$ cat src/rtl/fft_cal_pkg.sv
// Shared definitions for the FFT-to-cal datapath: sizes and the packed bin word
// that travels through the per-channel alignment FIFOs.
package fft_cal_pkg;

    localparam int DW         = 24;
    localparam int NFFT       = 2048;
    localparam int BIN_W      = 11;
    localparam int FIFO_DEPTH = 16;
    localparam int WORD_W     = 2 * DW + 1;

    typedef struct packed {
        logic [DW-1:0] re;
        logic [DW-1:0] im;
        logic          last;
    } bin_word_t;

    function automatic bin_word_t make_word(input logic [DW-1:0] re,
                                            input logic [DW-1:0] im,
                                            input logic          last);
        bin_word_t w;
        w.re   = re;
        w.im   = im;
        w.last = last;
        return w;
    endfunction

endpackage

$ cat src/rtl/sync_fifo.sv
// Single-clock show-ahead FIFO. dout always presents the oldest entry; the caller
// must only assert rd_en when the FIFO is not empty.
module sync_fifo #(
    parameter int W     = 49,
    parameter int DEPTH = 16,
    localparam int AW   = $clog2(DEPTH),
    localparam int CW   = AW + 1
) (
    input  logic          clk,
    input  logic          rst_n,
    input  logic          wr_en,
    input  logic [W-1:0]  din,
    input  logic          rd_en,
    output logic [W-1:0]  dout,
    output logic          empty,
    output logic          full,
    output logic [CW-1:0] count
);

    logic [W-1:0]  mem_q [DEPTH];
    logic [AW-1:0] wr_ptr_q, wr_ptr_d;
    logic [AW-1:0] rd_ptr_q, rd_ptr_d;
    logic [CW-1:0] count_q, count_d;
    logic          do_wr;

    assign empty = (count_q == '0);
    assign full  = (count_q == CW'(DEPTH));
    assign count = count_q;
    assign dout  = mem_q[rd_ptr_q];

    // A simultaneous read frees the slot, so a full FIFO still accepts the write.
    assign do_wr = wr_en & (~full | rd_en);

    always_comb begin
        wr_ptr_d = wr_ptr_q;
        rd_ptr_d = rd_ptr_q;
        count_d  = count_q;
        if (do_wr) wr_ptr_d = wr_ptr_q + 1'b1;
        if (rd_en) rd_ptr_d = rd_ptr_q + 1'b1;
        case ({do_wr, rd_en})
            2'b10:   count_d = count_q + 1'b1;
            2'b01:   count_d = count_q - 1'b1;
            default: count_d = count_q;
        endcase
    end

    always_ff @(posedge clk) begin
        if (do_wr) mem_q[wr_ptr_q] <= din;
    end

    always_ff @(posedge clk or negedge rst_n) begin
        if (!rst_n) begin
            wr_ptr_q <= '0;
            rd_ptr_q <= '0;
            count_q  <= '0;
        end else begin
            wr_ptr_q <= wr_ptr_d;
            rd_ptr_q <= rd_ptr_d;
            count_q  <= count_d;
        end
    end

endmodule

$ cat src/rtl/fft_pair_align.sv
// Re-aligns the skewed X and Y FFT bin streams into matched pairs for the cal
// block, numbering bins and flagging overflow and frame-boundary mismatches.
module fft_pair_align
    import fft_cal_pkg::*;
#(
    parameter int DW         = fft_cal_pkg::DW,
    parameter int NFFT       = fft_cal_pkg::NFFT,
    parameter int BIN_W      = fft_cal_pkg::BIN_W,
    parameter int FIFO_DEPTH = fft_cal_pkg::FIFO_DEPTH
) (
    input  logic             clk,
    input  logic             rst_n,
    input  logic             xin_valid,
    input  logic [DW-1:0]    xin_re,
    input  logic [DW-1:0]    xin_im,
    input  logic             xin_last,
    input  logic             yin_valid,
    input  logic [DW-1:0]    yin_re,
    input  logic [DW-1:0]    yin_im,
    input  logic             yin_last,
    input  logic             clear_err,
    output logic [DW-1:0]    x_re,
    output logic [DW-1:0]    x_im,
    output logic [DW-1:0]    y_re,
    output logic [DW-1:0]    y_im,
    output logic             fft_out_valid,
    output logic [BIN_W-1:0] bin_idx,
    output logic             frame_end,
    output logic             err_ovf,
    output logic             err_last
);

    // Handshake: inputs are accepted whenever *_valid is high (no ready; a write to
    // a full FIFO is lost and flagged). fft_out_valid is a one-cycle strobe per pair.
    localparam int WW = 2 * DW + 1;
    localparam int CW = $clog2(FIFO_DEPTH) + 1;

    logic [WW-1:0] x_dout, y_dout;
    logic          x_empty, y_empty, x_full, y_full;
    logic [CW-1:0] x_count, y_count;
    logic          pop, x_rd, y_rd, x_ovf, y_ovf;
    logic          xl, yl, both_last, bin_at_max, last_bad;

    logic [DW-1:0]    x_re_q, x_re_d, x_im_q, x_im_d;
    logic [DW-1:0]    y_re_q, y_re_d, y_im_q, y_im_d;
    logic             valid_q, valid_d;
    logic [BIN_W-1:0] bin_idx_q, bin_idx_d;
    logic [BIN_W-1:0] bin_cnt_q, bin_cnt_d;
    logic             frame_end_q, frame_end_d;
    logic             err_ovf_q, err_ovf_d;
    logic             err_last_q, err_last_d;

    sync_fifo #(.W(WW), .DEPTH(FIFO_DEPTH)) u_fifo_x (
        .clk   (clk),
        .rst_n (rst_n),
        .wr_en (xin_valid),
        .din   ({xin_re, xin_im, xin_last}),
        .rd_en (x_rd),
        .dout  (x_dout),
        .empty (x_empty),
        .full  (x_full),
        .count (x_count)
    );

    sync_fifo #(.W(WW), .DEPTH(FIFO_DEPTH)) u_fifo_y (
        .clk   (clk),
        .rst_n (rst_n),
        .wr_en (yin_valid),
        .din   ({yin_re, yin_im, yin_last}),
        .rd_en (y_rd),
        .dout  (y_dout),
        .empty (y_empty),
        .full  (y_full),
        .count (y_count)
    );

    assign pop   = (x_count != '0) & (y_count != '0);
    assign x_rd  = pop & ~x_empty;
    assign y_rd  = pop & ~y_empty;
    assign x_ovf = xin_valid & x_full & ~x_rd;
    assign y_ovf = yin_valid & y_full & ~y_rd;

    assign xl         = x_dout[0];
    assign yl         = y_dout[0];
    assign both_last  = xl & yl;
    assign bin_at_max = (bin_cnt_q == BIN_W'(NFFT - 1));
    assign last_bad   = (xl != yl) | (bin_at_max & ~both_last) | (both_last & ~bin_at_max);

    always_comb begin
        x_re_d      = x_re_q;
        x_im_d      = x_im_q;
        y_re_d      = y_re_q;
        y_im_d      = y_im_q;
        bin_idx_d   = bin_idx_q;
        bin_cnt_d   = bin_cnt_q;
        valid_d     = pop;
        frame_end_d = pop & both_last;
        if (pop) begin
            x_re_d    = x_dout[WW-1 -: DW];
            x_im_d    = x_dout[DW -: DW];
            y_re_d    = y_dout[WW-1 -: DW];
            y_im_d    = y_dout[DW -: DW];
            bin_idx_d = bin_cnt_q;
            // Any last bit resynchronises numbering so the next pair starts a frame.
            if (xl | yl || bin_at_max) bin_cnt_d = '0;
            else                       bin_cnt_d = bin_cnt_q + 1'b1;
        end
        if (x_ovf | y_ovf)  err_ovf_d = 1'b1;
        else if (clear_err) err_ovf_d = 1'b0;
        else                err_ovf_d = err_ovf_q;
        if (pop & last_bad) err_last_d = 1'b1;
        else if (clear_err) err_last_d = 1'b0;
        else                err_last_d = err_last_q;
    end

    always_ff @(posedge clk or negedge rst_n) begin
        if (!rst_n) begin
            x_re_q      <= '0;
            x_im_q      <= '0;
            y_re_q      <= '0;
            y_im_q      <= '0;
            valid_q     <= 1'b0;
            bin_idx_q   <= '0;
            bin_cnt_q   <= '0;
            frame_end_q <= 1'b0;
            err_ovf_q   <= 1'b0;
            err_last_q  <= 1'b0;
        end else begin
            x_re_q      <= x_re_d;
            x_im_q      <= x_im_d;
            y_re_q      <= y_re_d;
            y_im_q      <= y_im_d;
            valid_q     <= valid_d;
            bin_idx_q   <= bin_idx_d;
            bin_cnt_q   <= bin_cnt_d;
            frame_end_q <= frame_end_d;
            err_ovf_q   <= err_ovf_d;
            err_last_q  <= err_last_d;
        end
    end

    assign x_re          = x_re_q;
    assign x_im          = x_im_q;
    assign y_re          = y_re_q;
    assign y_im          = y_im_q;
    assign fft_out_valid = valid_q;
    assign bin_idx       = bin_idx_q;
    assign frame_end     = frame_end_q;
    assign err_ovf       = err_ovf_q;
    assign err_last      = err_last_q;

endmodule
$ cat config.mk
export PLATFORM = asap7
export DESIGN_NAME = fft_pair_align
export DESIGN_NICKNAME = d
export VERILOG_FILES = /design/src/rtl/fft_cal_pkg.sv /design/src/rtl/sync_fifo.sv /design/src/rtl/fft_pair_align.sv
export SDC_FILE = /design/constraint.sdc
export NUM_CORES = 2
export LEC_CHECK = 0
export BUFFER_PORTS_ARGS = -buffer_cell BUFx4_ASAP7_75t_R
export CAP_MARGIN = 10
export CORE_MARGIN = 1.5
export CORE_UTILIZATION = 60
export CORNER = BC
export DETAILED_ROUTE_END_ITERATION = 8
export GPL_TIMING_DRIVEN = 0
export PLACE_DENSITY = 0.79
export SYNTH_ARGS = -nofsm -noshare
export SYNTH_HDL_FRONTEND = slang
export SYNTH_HIERARCHICAL = 1
export SYNTH_MINIMUM_KEEP_SIZE = 0
export SYNTH_SLANG_ARGS = --single-unit
$ cat constraint.sdc
# times in ps, capacitances in fF
create_clock -name clk -period 699 [get_ports clk]
set_input_delay 69.9 -clock clk [delete_from_list [all_inputs] [get_ports clk]]
set_output_delay 69.9 -clock clk [all_outputs]
set_load 5 [all_outputs]
==> impl_metrics.yaml <==
run_status:
  status: "finished clean"
timing:
  slew_headroom_pct: 25.4
  fmax_mhz: 2410
  finalClockSkew_ps: 9.98
  finalMaxSlewViolations: 0
  rsz0062_at_grt: "no"
  tns_ps: 0
  finalSetupViolations: 0
  fin_crit_sh_pct: 59.3
  hold_viol: 0
  finalCriticalPeriod_ps: 415
  worst_pin_slew_ps: 239
cts:
  cts_buffers: 86
  clkSinkCount: 1716
  htree_levels: 3
  cts_tree: "done"
  clk_root_buffer_cell: "BUFx16f"
  insertion_delay_ps: 84
  path_clk_slew_ps: 22
  clockBufferDepth: 3
  cts.repair.resized: 0
floorplanning:
  die_w_um: 46.5
  coreArea_mm2: 0.00188
  rows: 160
  start_util_pct: 60.5
  dieArea_mm2: 0.00216
  io_pins: 214
  die_h_um: 46.5
min_path:
  hp-class: "input pin to flip-flop"
  hold_depth: 2
  hp-start: "yin_re[13]"
  holdPathEnd: "u_fifo_y/mem_q[1][38]$_DFFE_PP_"
worst_setup_path:
  startpoint_type: "flip-flop"
  r2r_start: "u_fifo_y/count[2]$_DFFE_PN0P_"
  cp.required_ps: 766
  crit_chain: "INVx1 -> OR5x1 -> NAND2x2 -> BUFx6f -> BUFx3 -> NOR2x1 -> BUFx4f -> INVx2 -> NAND3x2 -> BUFx6f -> NAND2x1 -> BUFx3 -> BUFx3 -> AO21x1"
  critPathMostFrequentCell: "BUFx3"
  cp_data_arrival_time_ps: 481
  reg2reg_slack_ps: 284
  worstSetupPathType: "flip-flop to flip-flop"
  crit_start: "u_fifo_y/count[2]$_DFFE_PN0P_"
  path_max_fanout: 10
  reg2reg_to: "u_fifo_y/mem_q[3][40]$_DFFE_PP_"
  worstSetupEndpointType: "flip-flop"
  critPathMaxStageDelay_ps: 49
  slowest_stage: "DFFASRHQNx1"
  reg2reg_depth: 14
yosys:
  netlist_area_mm2: 0.00114
  synth-warning-count: 34
  ys_seq_area_share_pct: 45.2
  synth_cells: 8727
  synth_cell_types: 46
  syn_area_per_cell_um2: 0.130
  async_reset_ff_share_pct: 8.62
  synthFlopType: "DFFHQNx1"
  synth_seq_cells: 1716
routing:
  drt-initial-drc-count: 2397
  wl_m4_um: 6790
  num_vias: 89000
  drt-total-wl_um: 38800
  wl_per_cell_um: 3.99
  wl_m3_um: 18200
  ant_nets: 0
  dr.pass1.iters: 6
  wl_m2_um: 10400
  drc: 0
  vias_per_cell: 9.16
layout:
  design_area_mm2: 0.00123
  fin_util_pct: 65.5
  drive_above_1_share_pct: 26.2
  num-fill-cells: 9648
  antenna_cells: 0
  fin_nets: 9358
  instances_no_fill: 9717
  syn2layout_area_growth_pct: 8.16
flow_run:
  maxCapViolCount: 0
placement:
  globalplace.congestion: 0.699
  dpl_cell_area_mm2: 0.00118
  port_buffers: 213
  dp_hpwl_um: 26800
  dp_cells: 9489
power:
  p_sw_uw: 8090
  swShare_pct: 35.6
  pwr-share-seq_pct: 37.8
  power.density_mw_per_mm2: 18500
  p_clk_share_pct: 14.2
  p_comb_share_pct: 47.9
  peakVddDrop_v: 0.0103
  internal-power_uw: 14600
  p_leak_uw: 0.758
global_route:
  track_usage_pct: 20.5
  grt_pass1_wl_um: 51900
  grt_pass1_vias: 75200
  grt_max_degree: 58
  grt_overflow_total: 0
Yosys cell counts, types with 40 or more instances:
library cell  number  share of area [%]
OA33x2            40               0.51
BUFx3            154                1.2
BUFx2            506                3.2
OA21x2           154                1.4
AOI22x1           46               0.59
OAI21x1           55               0.56
NOR2x1          1261                9.7
AO21x2           149                1.3
AO221x1           52               0.67
AND2x2           430                3.3
DFFASRHQNx1      148                4.9
OA211x2          360                3.7
INVx1            604                2.3
NAND2x1          568                4.4
OR4x1             44               0.40
AO21x1          1861                 14
DFFHQNx1        1568                 40
BUFx6f            94                1.2
AO22x1            98                1.1
AND3x1           342                2.6
power groups by stage:
stage / Clock, µW / Combinational [µW] / Sequential [µW]
final: 3230 / 10900 / 8600
after global routing: 3310 / 11100 / 8680
after CTS: 3210 / 10700 / 8590
after detailed placement: 0 / 10600 / 8710
after global placement: 0 / 10500 / 8680
after floorplan: 0 / 8620 / 8580
per-stage QoR:
stage                     power [µW]  setup WS [ps]  hold slack (ps)
after global routing           23100            277             6.58
after detailed placement       19300            294             34.4
after floorplan                17200            358             33.4
after CTS                      22500            295           0.0562
final                          22700            284             11.7
after global placement         19200            295             34.1
cell usage in the layout (no fill, tap or decap), types with 12 or more instances in the layout:
cell type and n:
AO21x1 1861, DFFASRHQNx1 148, INVx1 604, AND3x1 342
NOR2x1 1261, BUFx2 595, NAND2x1 568, INVx3 19
AO21x2 149, OA33x2 40, AO221x1 52, OAI21x1 55
OA21x2 154, TIEHIx1 148, BUFx12f 12, BUFx24 84
AO222x2 20, OR4x1 44, AO22x1 98, BUFx4f 41
BUFx4 214, OR3x1 35, AND2x2 430, AND4x1 17
BUFx6f 94, DFFHQNx1 1568, AOI22x1 46, XNOR2x2 18
BUFx16f 12, BUFx3 154, OA211x2 360
cell type report:
class                   instances  area, µm²  share of cell area, %
clock inverters                26       2.60                  0.211
clock buffers                 127       43.9                   3.57
repair buffers                291       28.2                   2.29
well taps                     401       11.7                  0.951
tie cells                     148       6.47                  0.527
multi-input cells            5597        525                   42.7
flip-flops and latches       1716        513                   41.8
inverters                     614       27.0                   2.20
plain buffers                 797       70.8                   5.76
cells by family (layout without fill, tap and decap cells):
family | count (synthesis) | after routing | share of synthesized area (%)
and+or+nand+nor | 2730 | 2730 | 21.2
DFF | 1716 | 1716 | 45.2
xor gates and xnor gates | 20 | 20 | 0.282
AOI/OAI and AO/OA | 2843 | 2843 | 24.6
buffers and inverters | 1411 | 1855 | 8.61
other | 3 | 148 | 0.0115
adders and majority gates | 4 | 4 | 0.0718
how the worst max path moves through the flow:
stage,cells after the start,endpoint
floorplan,15,u_fifo_x/count[3]$_DFFE_PN0P_
global placement,14,u_fifo_y/mem_q[11][35]$_DFFE_PP_
detailed placement,14,u_fifo_y/mem_q[11][33]$_DFFE_PP_
CTS,14,u_fifo_y/mem_q[11][35]$_DFFE_PP_
global route,14,u_fifo_y/mem_q[11][35]$_DFFE_PP_
finish,14,u_fifo_y/mem_q[3][40]$_DFFE_PP_
registers in the layout, summed over array words and instances (netlist names), 11 cells and up:
name / cells
y_re: 24
x_re: 24
y_im: 24
x_im: 24
u_fifo_y/mem_q: 784
u_fifo_x/mem_q: 784
bin_idx: 11
bin_cnt_q: 11
critical path: cells and delay by family (launching register included):
family / cells / cell delay, ps
buf+inv: 8 / 181
simple gates: 5 / 122
flops: 1 / 49
compound gates: 1 / 19
metal layers:
layer,GRT usage (%),part of all wire [%],vias up
M1,-,-,29900
M4,8.59,18,1718
M5,9.70,8.0,121
M3,41.7,47,9777
M2,40.3,27,47400
M7,0.653,0.36,-
M6,0.237,0.35,41
what timing repair did:
action,4_1_cts,5_1_grt
setup buffers,0,0
hold buffers,75,0
endpoints found under the hold margin,219,0
Power figures use the tool's default switching activity.
